**config.mk**
```make
export PLATFORM = ihp-sg13g2
export DESIGN_NAME = cfa_diag_seq
export DESIGN_NICKNAME = d
export VERILOG_FILES = /design/src/rtl/cfa_pkg.sv /design/src/rtl/cfa_site_cnt.sv /design/src/rtl/cfa_diag_seq.sv
export SDC_FILE = /design/constraint.sdc
export NUM_CORES = 1
export LEC_CHECK = 0
export BUFFER_PORTS_ARGS = -buffer_cell sg13g2_buf_1
export CORE_ASPECT_RATIO = 0.6
export CORE_MARGIN = 18
export CORE_UTILIZATION = 45
export DETAILED_ROUTE_END_ITERATION = 7
export PLACE_DENSITY = 0.73
export RECOVER_POWER = 100
export SETUP_SLACK_MARGIN = 0.3
export SYNTH_ARGS = -nofsm -noshare
export SYNTH_HDL_FRONTEND = slang
export SYNTH_SLANG_ARGS = --single-unit
```
**constraint.sdc**
```tcl
create_clock -name clk -period 3.36 [get_ports clk]
set_input_delay 0.168 -clock clk [delete_from_list [all_inputs] [get_ports clk]]
set_output_delay 0.168 -clock clk [all_outputs]
set_load 0.1 [all_outputs]
```
**src/rtl/cfa_pkg.sv**
```systemverilog
// Shared definitions for the CFA diagonal neighbour sequencer: FSM encoding,
// neighbour fetch order and default pixel width.
package cfa_pkg;

    localparam int PIX_W_DEF = 12;
    localparam int N_NB      = 8;

    typedef enum logic [2:0] {
        ST_IDLE,
        ST_FETCH,
        ST_CALC,
        ST_OUT,
        ST_NEXT
    } state_t;

    // Neighbour index within one plane; fetch index bit 2 selects the plane.
    localparam logic [1:0] NB_MM = 2'd0;
    localparam logic [1:0] NB_MP = 2'd1;
    localparam logic [1:0] NB_PM = 2'd2;
    localparam logic [1:0] NB_PP = 2'd3;

    localparam logic PLANE_G  = 1'b0;
    localparam logic PLANE_RB = 1'b1;

endpackage

```
**src/rtl/cfa_site_cnt.sv**
```systemverilog
// Raster walker over interior sites with (x+y) even; flags the final site.
module cfa_site_cnt #(
    parameter int IMG_W = 64,
    parameter int IMG_H = 64,
    localparam int XW = $clog2(IMG_W),
    localparam int YW = $clog2(IMG_H)
) (
    input  logic          clk,
    input  logic          rst,
    input  logic          load,
    input  logic          step,
    output logic [XW-1:0] x,
    output logic [YW-1:0] y,
    output logic          last
);

    logic row_end;

    assign row_end = (int'(x) + 2) > (IMG_W - 2);
    assign last    = row_end && (int'(y) == IMG_H - 2);

    always_ff @(posedge clk or negedge rst) begin
        if (!rst) begin
            x <= '0;
            y <= '0;
        end else if (load) begin
            x <= XW'(1);
            y <= YW'(1);
        end else if (step) begin
            if (row_end) begin
                // Next row keeps parity even: odd row starts at x=1, even row at x=2.
                y <= y + YW'(1);
                x <= y[0] ? XW'(2) : XW'(1);
            end else begin
                x <= x + XW'(2);
            end
        end
    end

endmodule

```
**src/rtl/cfa_diag_seq.sv**
```systemverilog
// Per-site sequencer: fetches the 8 diagonal neighbours (G then RB), presents
// them to the external equ_24_27 unit and hands the result downstream.
module cfa_diag_seq
    import cfa_pkg::*;
#(
    parameter int IMG_W   = 64,
    parameter int IMG_H   = 64,
    parameter int PIX_W   = PIX_W_DEF,
    parameter int EQU_LAT = 1,
    localparam int AW = $clog2(IMG_W * IMG_H)
) (
    input  logic               clk,
    input  logic               rst,
    input  logic               start,
    output logic               busy,
    output logic               done,
    output logic               mem_req,
    output logic               mem_plane,
    output logic [AW-1:0]      mem_addr,
    input  logic [PIX_W-1:0]   mem_rdata,
    output logic [4*PIX_W-1:0] op_g,
    output logic [4*PIX_W-1:0] op_rb,
    output logic               op_valid,
    input  logic [PIX_W-1:0]   eq_result,
    output logic               res_valid,
    input  logic               res_ready,
    output logic [AW-1:0]      res_addr,
    output logic [PIX_W-1:0]   res_data,
    output state_t             dbg_state
);

    // Handshake: a result transfers on any rising edge where res_valid and
    // res_ready are both high; res_valid/res_addr/res_data do not change until then.

    localparam int XW = $clog2(IMG_W);
    localparam int YW = $clog2(IMG_H);
    localparam int LW = (EQU_LAT > 1) ? $clog2(EQU_LAT) : 1;

    state_t          state;
    logic [3:0]      rd_cnt;
    logic [LW-1:0]   lat_cnt;
    logic            final_site;
    logic [XW-1:0]   x;
    logic [YW-1:0]   y;
    logic            last;
    logic            cnt_load;
    logic            cnt_step;
    logic [2:0]      nxt_idx;
    logic [2:0]      cap_idx;
    logic [AW-1:0]   site_addr;

    function automatic logic [AW-1:0] nb_addr(input logic [XW-1:0] cx,
                                              input logic [YW-1:0] cy,
                                              input logic [1:0]    j);
        int ax;
        int ay;
        ax = int'(cx) + ((j == NB_MP || j == NB_PP) ? 1 : -1);
        ay = int'(cy) + ((j == NB_PM || j == NB_PP) ? 1 : -1);
        return AW'(ay * IMG_W + ax);
    endfunction

    assign cnt_load  = (state == ST_IDLE) && start;
    assign cnt_step  = (state == ST_OUT) && res_ready && !last;
    assign nxt_idx   = 3'(rd_cnt + 4'd1);
    assign cap_idx   = 3'(rd_cnt - 4'd1);
    assign site_addr = AW'(int'(y) * IMG_W + int'(x));
    assign dbg_state = state;

    cfa_site_cnt #(
        .IMG_W(IMG_W),
        .IMG_H(IMG_H)
    ) u_site_cnt (
        .clk (clk),
        .rst (rst),
        .load(cnt_load),
        .step(cnt_step),
        .x   (x),
        .y   (y),
        .last(last)
    );

    always_ff @(posedge clk or negedge rst) begin
        if (!rst) begin
            state      <= ST_IDLE;
            busy       <= 1'b0;
            done       <= 1'b0;
            mem_req    <= 1'b0;
            mem_plane  <= 1'b0;
            mem_addr   <= '0;
            op_g       <= '0;
            op_rb      <= '0;
            op_valid   <= 1'b0;
            res_valid  <= 1'b0;
            res_addr   <= '0;
            res_data   <= '0;
            rd_cnt     <= '0;
            lat_cnt    <= '0;
            final_site <= 1'b0;
        end else begin
            done     <= 1'b0;
            op_valid <= 1'b0;
            case (state)
                ST_IDLE: begin
                    if (start) begin
                        // First site is always (1,1); its mm neighbour is address 0.
                        state     <= ST_FETCH;
                        busy      <= 1'b1;
                        mem_req   <= 1'b1;
                        mem_plane <= PLANE_G;
                        mem_addr  <= nb_addr(XW'(1), YW'(1), NB_MM);
                        rd_cnt    <= '0;
                    end
                end
                ST_FETCH: begin
                    rd_cnt <= rd_cnt + 4'd1;
                    if (rd_cnt != 4'd0) begin
                        if (cap_idx[2] == PLANE_RB)
                            op_rb[int'(cap_idx[1:0]) * PIX_W +: PIX_W] <= mem_rdata;
                        else
                            op_g[int'(cap_idx[1:0]) * PIX_W +: PIX_W] <= mem_rdata;
                    end
                    if (rd_cnt < 4'(N_NB - 1)) begin
                        mem_plane <= nxt_idx[2];
                        mem_addr  <= nb_addr(x, y, nxt_idx[1:0]);
                    end else begin
                        mem_req <= 1'b0;
                    end
                    if (rd_cnt == 4'(N_NB)) begin
                        state    <= ST_CALC;
                        op_valid <= 1'b1;
                        lat_cnt  <= '0;
                    end
                end
                ST_CALC: begin
                    if (lat_cnt == LW'(EQU_LAT - 1)) begin
                        res_data  <= eq_result;
                        res_addr  <= site_addr;
                        res_valid <= 1'b1;
                        state     <= ST_OUT;
                    end else begin
                        lat_cnt <= lat_cnt + LW'(1);
                    end
                end
                ST_OUT: begin
                    if (res_ready) begin
                        res_valid  <= 1'b0;
                        final_site <= last;
                        state      <= ST_NEXT;
                    end
                end
                ST_NEXT: begin
                    if (final_site) begin
                        state <= ST_IDLE;
                        busy  <= 1'b0;
                        done  <= 1'b1;
                    end else begin
                        state     <= ST_FETCH;
                        mem_req   <= 1'b1;
                        mem_plane <= PLANE_G;
                        mem_addr  <= nb_addr(x, y, NB_MM);
                        rd_cnt    <= '0;
                    end
                end
                default: state <= ST_IDLE;
            endcase
        end
    end

endmodule

```
==> flow_metrics.tcl, run 1 <==
set metrics [dict create \
    status "finished, violations left" \
    failed_checks "fanout limit" \
    crit_fanout 8 \
    cts_tree "done" \
    cts_inserted_buffers 49 \
    initial_core_util_pct 45.68 \
    stdcell_area_um2 16240 \
    cts_sinks 158 \
    cp.arrival_ns 2.35 \
    die-area_um2 44140 \
    period_share_pct 62.52 \
    clock_path_buffers 3 \
    drc_errors 0 \
    netlist_area_um2 13490 \
    layout-drive-gt1-share_pct 5.714 \
    slew_headroom_pct 75.24 \
    port_buffers 168 \
    h-tree-depth 5 \
    syn_to_final_growth_pct 20.37 \
    antenna_found_initial 0 \
    crit_start "u_site_cnt.x[1]" \
    cts_resized 0 \
    wire_per_inst_um 32.89 \
    yosysSeqAreaShare_pct 57.39 \
    die_w_um 259.5 \
    antenna_cells 0 \
    num_rows 35 \
    startpoint_type "register" \
    firstDrtPassIters 4 \
    ctsHoldBuffers 12 \
    wirelength_mm 28.78 \
    insertion_delay_ns 0.37 \
    nets 903 \
    n_tap_cell 0 \
    yosys_warnings 1 \
    leakage_uw 0.9484 \
    worst_slew_pin_slew_ns 0.6209 \
    holdWs_ns 0.09751 \
    hold_start "res_ready" \
    synth_area_per_cell_um2 21.14 \
    ant_nets 0 \
    grt_pass1_vias 5970 \
    critical_path_required_ns 3.61 \
    globalRouteTotalUtil_pct 8.613 \
    layout_commonest_cell "buf_1" \
    place_inst 812 \
    end_kind "register" \
    io_pins 169 \
    maxCapViolations 0 \
    post-cts-setup-buffer-count 0 \
    synthCells 638 \
    grt_first_pass_wirelength_mm 44.14 \
    reg2reg_slack_ns 1.26 \
    finalNonFillerCells 875 \
    viasPerCell 6.261 \
    fill_cells 1538 \
    setup-tns-final_ns 0 \
    grt_overflow 0 \
    grt_max_degree 17 \
    rsz0062_at_grt "no" \
    clk_pin_slew_ns 0.03 \
    max_freq_mhz 476.0 \
    ys_ff_latch 158 \
    core_area_um2 29530 \
    drt_iter0_drc 272 \
    peakVddDrop_uv 5866 \
    fin_crit_ns 2.101 \
    cts_root_buffer "buf_8" \
    hold_path_class "primary input to register" \
    worstSetupPathType "register to register" \
    synth_cell_types 34 \
    fin_worst_skew_ns 0.006324 \
    finalSetupViolCount 0 \
    num_vias 5478 \
    syn-num-nets 666 \
    finalHoldViolCount 0 \
    drv_fanout 1 \
    postPlaceCellArea_um2 14590 \
    place.gp.congestion 0.5227 \
    power.total_uw 10190 \
    dieHeight_um 170.1 \
    hpwl_mm 21.75 \
    finalMaxSlewViolations 0 \
    power.density_nw_per_um2 627.6 \
    final_cell_mix "238 x buf_1, 158 x dfrbpq_1, 128 x mux2_1, 38 x o21ai_1, 36 x nor2_1" \
    reg2reg_from "u_site_cnt.x[1]" \
]
-- routing by layer --
metal	vias to the layer above	wire [µm]	GRT usage, %
Metal1	2794	-	-
Metal4	2	404	0.1613
Metal2	2601	14980	20.41
Metal3	81	13370	14.60
Metal5	-	14	0
-- registers in the layout (all words and copies together), names as in the netlist, 3 cells and up --
register      count
mem_addr         12
op_g             48
rd_cnt            4
u_site_cnt.x      6
res_addr         12
u_site_cnt.y      6
dbg_state         3
op_rb            48
res_data         12
-- synthesized netlist by cell type --
master / count / area [µm²]
mux2_1: 128 / 2322
inv_1: 16 / 87.09
nor2_2: 2 / 21.77
and3_1: 4 / 50.80
nor3_1: 11 / 99.79
inv_2: 1 / 7.258
and2_1: 4 / 36.29
nand3b_1: 6 / 76.20
nand4_1: 6 / 65.32
buf_4: 13 / 188.7
buf_2: 20 / 181.4
or2_1: 4 / 36.29
xnor2_1: 16 / 232.2
a21o_1: 8 / 101.6
a21oi_1: 16 / 145.2
nor2_1: 34 / 246.8
buf_8: 2 / 47.17
a221oi_1: 3 / 43.55
nor2b_1: 8 / 72.58
nor4_2: 2 / 43.55
nand3_1: 16 / 145.2
o21ai_1: 38 / 344.7
or3_1: 2 / 25.40
nor3_2: 3 / 48.99
a22oi_1: 16 / 173.6
or4_1: 2 / 29.03
xor2_1: 12 / 174.2
nand2_1: 32 / 232.2
dfrbpq_1: 158 / 7740
nand2b_1: 18 / 163.3
a21oi_2: 2 / 29.03
buf_1: 29 / 210.5
nor4_1: 4 / 43.55
nand2_2: 2 / 21.77
-- critical path, stage by stage, from the launching register on --
cell and delay (ns):
dfrbpq_1 0.26, buf_1 0.18, nor4_1 0.55, a21oi_1 0.42, nor4_1 0.21, xnor2_1 0.11
or3_1 0.14, o21ai_1 0.04, nand2b_1 0.08
-- power by group --
part | switching, µW | internal [µW]
clock | 647 | 1410
sequential | 291 | 3610
combinational | 3300 | 929
-- cells by family after synthesis --
group | Yosys count | share of synthesized area, %
simple gates | 160 | 10.82
flops | 158 | 57.39
mux | 128 | 17.22
compound gates | 83 | 6.210
buf+inv | 81 | 5.354
xor+xnor | 28 | 3.013
-- path summary, 6_finish.rpt --
check	endpoint	depth (start not counted)
min reg2reg	mem_addr[9]	2
max	mem_addr[11]	8
min in group asynchronous	res_addr[1]	1
min	res_valid	4
max reg2reg	mem_addr[11]	8
max in group asynchronous	mem_addr[3]	5
-- final cells by class --
cell class | count | area [µm²] | share of cell area (%)
flip-flops and latches | 158 | 7740 | 47.68
clock inverters | 2 | 10.89 | 0.06705
inverters | 17 | 92.53 | 0.5700
clock buffers | 49 | 1504 | 9.265
repair buffers | 250 | 1923 | 11.85
multi-input cells | 399 | 4964 | 30.58
-- metrics by stage --
step	worst slack (ns)	utilization (%)
2_1_floorplan	1.759	-
3_3_place_gp	1.673	49.40
3_5_place_dp	1.608	49.40
4_1_cts	1.596	55.20
5_1_grt	1.115	54.98
6_report	1.259	54.98
No activity file was read; power rests on OpenSTA's default activity.
==> inputs of run 2 (changes only) <==
Settings changed: ABC_AREA set to 1, PLACE_DENSITY 0.73 to 0.76.
Clock period 3.36 ns to 1.74 ns, I/O delays scaled along.
==> run 2 against run 1 <==
Compared with the run above:
- the flow still finishes with violations (fanout limit)
- cell count increased by 24%
- wire length increased by 5.1%
- critical path type unchanged
- design area increased by 2.6%
- setup slack got worse by 1.1 ns
- maximum frequency increased by 34%
- die area decreased by 4.2%
==> flow_metrics.tcl, run 2 <==
set metrics [dict create \
    status "finished, violations left" \
    failed_checks "fanout limit" \
    seq_area_um2 7744 \
    synth_area_per_cell_um2 17.01 \
    clk_pin_slew_ns 0.03 \
    p_comb_share_pct 45.7 \
    cp.arrival_ns 1.81 \
    die-area_um2 42270 \
    period_share_pct 90.24 \
    startpoint_type "register" \
    nets 1114 \
    leakage_uw 0.8239 \
    core_area_um2 27950 \
    synthMuxAreaShare_pct 1.985 \
    top_regs "op_g x48, op_rb x48" \
    globalRouteTotalUtil_pct 9.290 \
    slew_headroom_pct 81.30 \
    ant_nets 0 \
    firstDrtPassIters 6 \
    yosysTopAreaCell "dfrbpq_1" \
    netlist_area_um2 12800 \
    syn-num-nets 780 \
    multi_input_area_um2 4483 \
    yosys.area_share.simple_pct 17.26 \
    crit_fanout 6 \
    wire_per_inst_um 27.79 \
    num_rows 34 \
    port_buffers 168 \
    drt_iter0_drc 329 \
    fin_crit_ns 1.570 \
    cts_inserted_buffers 49 \
    rsz0062_at_grt "yes" \
    cts_tree "done" \
    synth_compound_area_share_pct 12.80 \
    drc_errors 0 \
    power.total_uw 21610 \
    finalMaxSlewViolations 0 \
    place.gp.congestion 0.5267 \
    hold_path_class "primary input to register" \
    cts_root_buffer "buf_8" \
    final_cell_mix "290 x buf_1, 156 x dfrbpq_1, 151 x nand2_1, 122 x o21ai_1, 61 x inv_1" \
    critical_path_required_ns 1.98 \
    layout_commonest_cell "buf_1" \
    worstRegToRegCells 14 \
    io_pins 169 \
    wirelength_mm 30.23 \
    power.share.clock_pct 18.4 \
    intPower_uw 11940 \
    insertion_delay_ns 0.36 \
    ys.flop_type "dfrbpq_1" \
    peakVddDrop_uv 23030 \
    antenna_cells 0 \
    finalSetupViolCount 0 \
    sw_frac_of_total_pct 44.75 \
    drv_fanout 1 \
    n_tap_cell 0 \
    fin_worst_skew_ns 0.006427 \
    dieHeight_um 166.6 \
    grt_overflow 0 \
    worst_slew_pin_slew_ns 0.4688 \
    cts_sinks 158 \
    synthCells 752 \
    grt_first_pass_wirelength_mm 45.84 \
    syn_to_final_growth_pct 30.20 \
    synth_comb_area_leader "simple AND/OR/NAND/NOR gates" \
    hold_path_depth 3 \
    ys_ff_latch 158 \
    hpwl_mm 22.72 \
    num_vias 6263 \
    synth_top_area_share_pct 60.49 \
    fill_cells 1467 \
    layout-drive-gt1-share_pct 11.31 \
    synth_cell_types 28 \
    power.share.sequential_pct 35.9 \
    grt_pass1_vias 6467 \
    initial_core_util_pct 45.79 \
    ys_top_cells_by_count "158 x dfrbpq_1, 156 x nand2_1, 122 x o21ai_1" \
    power.density_nw_per_um2 1297 \
    worstSetupPathType "register to register" \
    grt_max_degree 17 \
    end_kind "register" \
    synth.most_common_cell "dfrbpq_1" \
    synthXorXnorAreaFrac_pct 1.929 \
    die_w_um 253.7 \
    antenna_found_initial 0 \
    clock_path_buffers 3 \
    synth_area_leaders "dfrbpq_1 60%, nand2_1 8.8%, o21ai_1 8.7%" \
    finalHoldViolCount 0 \
    viasPerCell 5.756 \
    yosysSeqAreaShare_pct 60.49 \
    setup-tns-final_ns 0 \
    yosys_warnings 1 \
    maxCapViolations 0 \
    max_freq_mhz 636.9 \
    h-tree-depth 5 \
    switchingPower_uw 9669 \
]
-- run 2: changes by cell type after synthesis, sizes merged, moves of 6 or more --
cell    previous run  this run
nand3b             6         0
buf               64        34
a22oi             16         8
nor2              36        67
mux2             128        14
nor2b              8         2
nand2b            18         9
inv               17        70
nand2             34       165
o21ai             38       122
a21oi             18        45
a21o               8         2
xor2              12         6
-- run 2: final cells by class --
| type | count | area share (%) |
|---|---|---|
| clock buffer | 51 | 9.116 |
| clock inverter | 2 | 0.06535 |
| inverter | 70 | 2.472 |
| multi-input combinational | 490 | 26.91 |
| sequential | 158 | 46.48 |
| timing repair buffer | 317 | 14.95 |
-- run 2: path summary, 6_finish.rpt --
| path | slack, ns | end | startpoint |
|---|---|---|---|
| setup / recovery | 0.17 | mem_addr[11] | rd_cnt[0] |
| hold / removal | 0.09 | op_rb[41] | mem_rdata[5] |
| setup reg to reg | 0.17 | mem_addr[11] | rd_cnt[0] |
| hold reg to reg | 0.28 | res_addr[2] | res_addr[2] |
| max in group asynchronous | 1.05 | rd_cnt[1] | rst |
| min in group asynchronous | 0.24 | op_valid | rst |
-- run 2: cells by family after synthesis --
family,Yosys count
compound gates,177
xor+xnor,17
buf+inv,104
flops,158
mux,14
simple gates,282
-- run 2: routing by layer --
layer | up-vias | GRT usage (%) | wire (µm)
Metal1 | 3255 | - | -
Metal2 | 2896 | 21.75 | 15370
Metal3 | 112 | 15.99 | 14250
Metal4 | 0 | 0.01032 | 615
Metal5 | - | 0 | 0
-- run 2: what timing repair did --
item                                    CTS  global route
pin swaps                                12            26
endpoints found under the setup margin   14           107
cloned                                    0             0
endpoints found under the hold margin    17             0
hold buffers                             15             0
gates resized for setup                  19            49
setup buffers                            19            22
-- run 2: worst max-delay path: stages (launching register included) --
cell      delay, ns
dfrbpq_2       0.24
xnor2_1        0.12
buf_2          0.13
nor2_2         0.06
nor2_2         0.12
xor2_1         0.17
buf_1          0.11
a21oi_2        0.04
nand2_1        0.06
nand2b_2       0.06
nand3_1        0.07
nand2_1        0.05
nand2_1        0.04
nand3_1        0.10
a21oi_2        0.08
-- run 2: per-stage QoR --
step / area, µm² / cells / util [%] / worst slack (ns) / hold WS [ns]
2_1_floorplan: 12800 / 752 / - / 0.2837 / 0.1840
3_3_place_gp: 14420 / 979 / 51.60 / 0.2068 / 0.2721
3_5_place_dp: 14420 / 979 / 51.60 / 0.1166 / 0.2747
4_1_cts: 16400 / 1066 / 58.70 / 0.2488 / 0.06703
5_1_grt: 16660 / 1088 / 59.62 / 0.02985 / 0.07594
6_report: 16660 / 1088 / 59.62 / 0.1698 / 0.08714
-- run 2: power by group through the flow --
stage / clock network (µW) / logic (µW) / registers, µW
6_report: 3980 / 9870 / 7760
3_5_place_dp: 0 / 9390 / 7770
4_1_cts: 4010 / 9640 / 7770
3_3_place_gp: 0 / 9240 / 7740
5_1_grt: 4180 / 10400 / 7900
2_1_floorplan: 0 / 2700 / 12700
==> inputs of run 3 (changes only) <==
Settings changed: BUFFER_PORTS_ARGS -buffer_cell sg13g2_buf_1 to -buffer_cell sg13g2_buf_4.
==> run 3 against run 2 <==
Compared with the run above:
- the flow still finishes with violations (fanout limit)
- combinational power is 0.6% higher
- sequential power is essentially flat
- wire length is 0.17% lower
- clock power is essentially flat
- first-iteration DRC count is 8.2% lower
- non-clock buffer count grew 6
- worst hold slack improved by 0.0040 ns
- register-to-register slack improved by 0.02 ns
- setup slack better by 0.021 ns
- design area increased by 1.4%
- flip-flop and latch count did not move
- critical path depth decreased by 1
- critical path type unchanged
- highest routed layer unchanged
==> flow_metrics.tcl, run 3 (synthesis gave the netlist of run 2 again) <==
set metrics [dict create \
    n_tap_cell 0 \
    layout-drive-gt1-share_pct 13.06 \
    grt_overflow 0 \
    clock_path_buffers 3 \
    clk_pin_slew_ns 0.02 \
    dieHeight_um 166.6 \
    cts_sinks 158 \
    syn_to_final_growth_pct 32.05 \
    finalMaxSlewViolations 0 \
    period_share_pct 89.02 \
    ant_nets 0 \
    setup-tns-final_ns 0 \
    failed_checks "fanout limit" \
    hpwl_mm 22.80 \
    die-area_um2 42270 \
    hold_path_class "primary input to register" \
    initial_core_util_pct 45.79 \
    place.gp.congestion 0.5230 \
    drt_iter0_drc 302 \
    drv_fanout 1 \
    grt_first_pass_wirelength_mm 45.66 \
    antenna_found_initial 0 \
    slew_headroom_pct 81.47 \
    cts_inserted_buffers 49 \
    multi_input_area_um2 4476 \
    grt_max_degree 17 \
    antenna_cells 0 \
    nets 1120 \
    critical_path_required_ns 1.99 \
    end_kind "register" \
    fill_cells 1484 \
    cp.arrival_ns 1.80 \
    rsz0062_at_grt "yes" \
    io_pins 169 \
    cts_root_buffer "buf_8" \
    maxCapViolations 0 \
    power.density_nw_per_um2 1281 \
    num_vias 6181 \
    wirelength_mm 30.18 \
    layout_commonest_cell "buf_1" \
    cts_tree "done" \
    peakVddDrop_uv 19720 \
    final_cell_mix "275 x buf_1, 154 x dfrbpq_1, 148 x nand2_1, 122 x o21ai_1, 63 x inv_1" \
    fin_crit_ns 1.549 \
    top_regs "op_g x48, op_rb x48" \
    seq_area_um2 7747 \
    finalSetupViolCount 0 \
    drc_errors 0 \
    max_freq_mhz 645.6 \
    post-route-util_pct 60.46 \
    fin_worst_skew_ns 0.006248 \
    wire_per_inst_um 27.57 \
    grt_pass1_vias 6412 \
    num_rows 34 \
    h-tree-depth 5 \
    finalHoldViolCount 0 \
    port_buffers 168 \
    die_w_um 253.7 \
    insertion_delay_ns 0.36 \
    status "finished, violations left" \
    leakage_uw 0.8077 \
    startpoint_type "register" \
    core_area_um2 27950 \
    globalRouteTotalUtil_pct 9.267 \
    worst_slew_pin_slew_ns 0.4645 \
    firstDrtPassIters 4 \
    crit_fanout 4 \
    viasPerCell 5.645 \
    worstSetupPathType "register to register" \
]
run 3: cell types whose count changed in the layout (fill, tap and decap cells not counted), moves of 3 or more:
cell     previous run  this run
nand2_1           151       148
nand2_2            14        17
nor2_1             51        55
buf_2              12         6
buf_1             290       275
buf_4               0        28
nor2_2             16        12
run 3: path summary, 6_finish.rpt:
kind / slack (ns) / cells after the start / startpoint / to
setup / recovery: 0.19 / 13 / u_site_cnt.x[1] / u_site_cnt.x[3]
setup reg to reg: 0.19 / 13 / u_site_cnt.x[1] / u_site_cnt.x[3]
hold / removal: 0.09 / 3 / mem_rdata[8] / op_rb[44]
hold reg to reg: 0.28 / 2 / op_g[12] / op_g[12]
max in group asynchronous: 0.89 / 4 / rst / mem_addr[4]
min in group asynchronous: 0.20 / 2 / rst / op_g[8]
run 3: final cells by class:
class                   count  area share, %
clock buffers              52          9.031
multi-input cells         490          26.49
flip-flops and latches    158          45.85
repair buffers            323          16.14
clock inverters             2        0.06443
inverters                  70          2.416
run 3: critical path, stage by stage, from the launching register on:
cell,delay [ns]
dfrbpq_1,0.21
nor2_2,0.05
buf_1,0.09
nor2_2,0.06
inv_2,0.04
nor4_2,0.14
buf_1,0.16
a21oi_1,0.12
nor2_1,0.16
buf_1,0.14
nor3_2,0.05
buf_1,0.09
nor2_1,0.08
nor3_2,0.05
run 3: where the power goes:
part	switching, µW	internal, µW	total (µW)
registers	589	7150	7740
clock network	1230	2750	3970
logic	7850	2080	9930
run 3: stage by stage:
stage                     instance area, µm²  cells  hold WS, ns  setup slack (ns)  power, µW
after global routing                   16900   1095      0.08422           0.05457      22590
after global placement                 15620    975       0.2746            0.1981      18130
after detailed placement               15620    975       0.2793            0.1186      18270
after floorplan                        12800    752       0.1840            0.2837      15360
final                                  16900   1095      0.09112            0.1910      21650
after CTS                              17630   1068      0.02387            0.2606      22520
run 3: what timing repair did:
item                                    CTS  global route
pin swaps                                10            18
gates resized for setup                  13            42
hold buffers                             15             0
endpoints found under the setup margin   30            93
setup buffers                            24            27
endpoints found under the hold margin    18             0
run 3: per-layer routing:
layer	vias up	part of all wire, %	wire length (µm)	global-route usage (%)
Metal5	-	0	0	0
Metal4	0	1.6	498	0.01032
Metal3	121	48	14480	16.38
Metal2	2799	50	15200	21.16
Metal1	3261	-	-	-
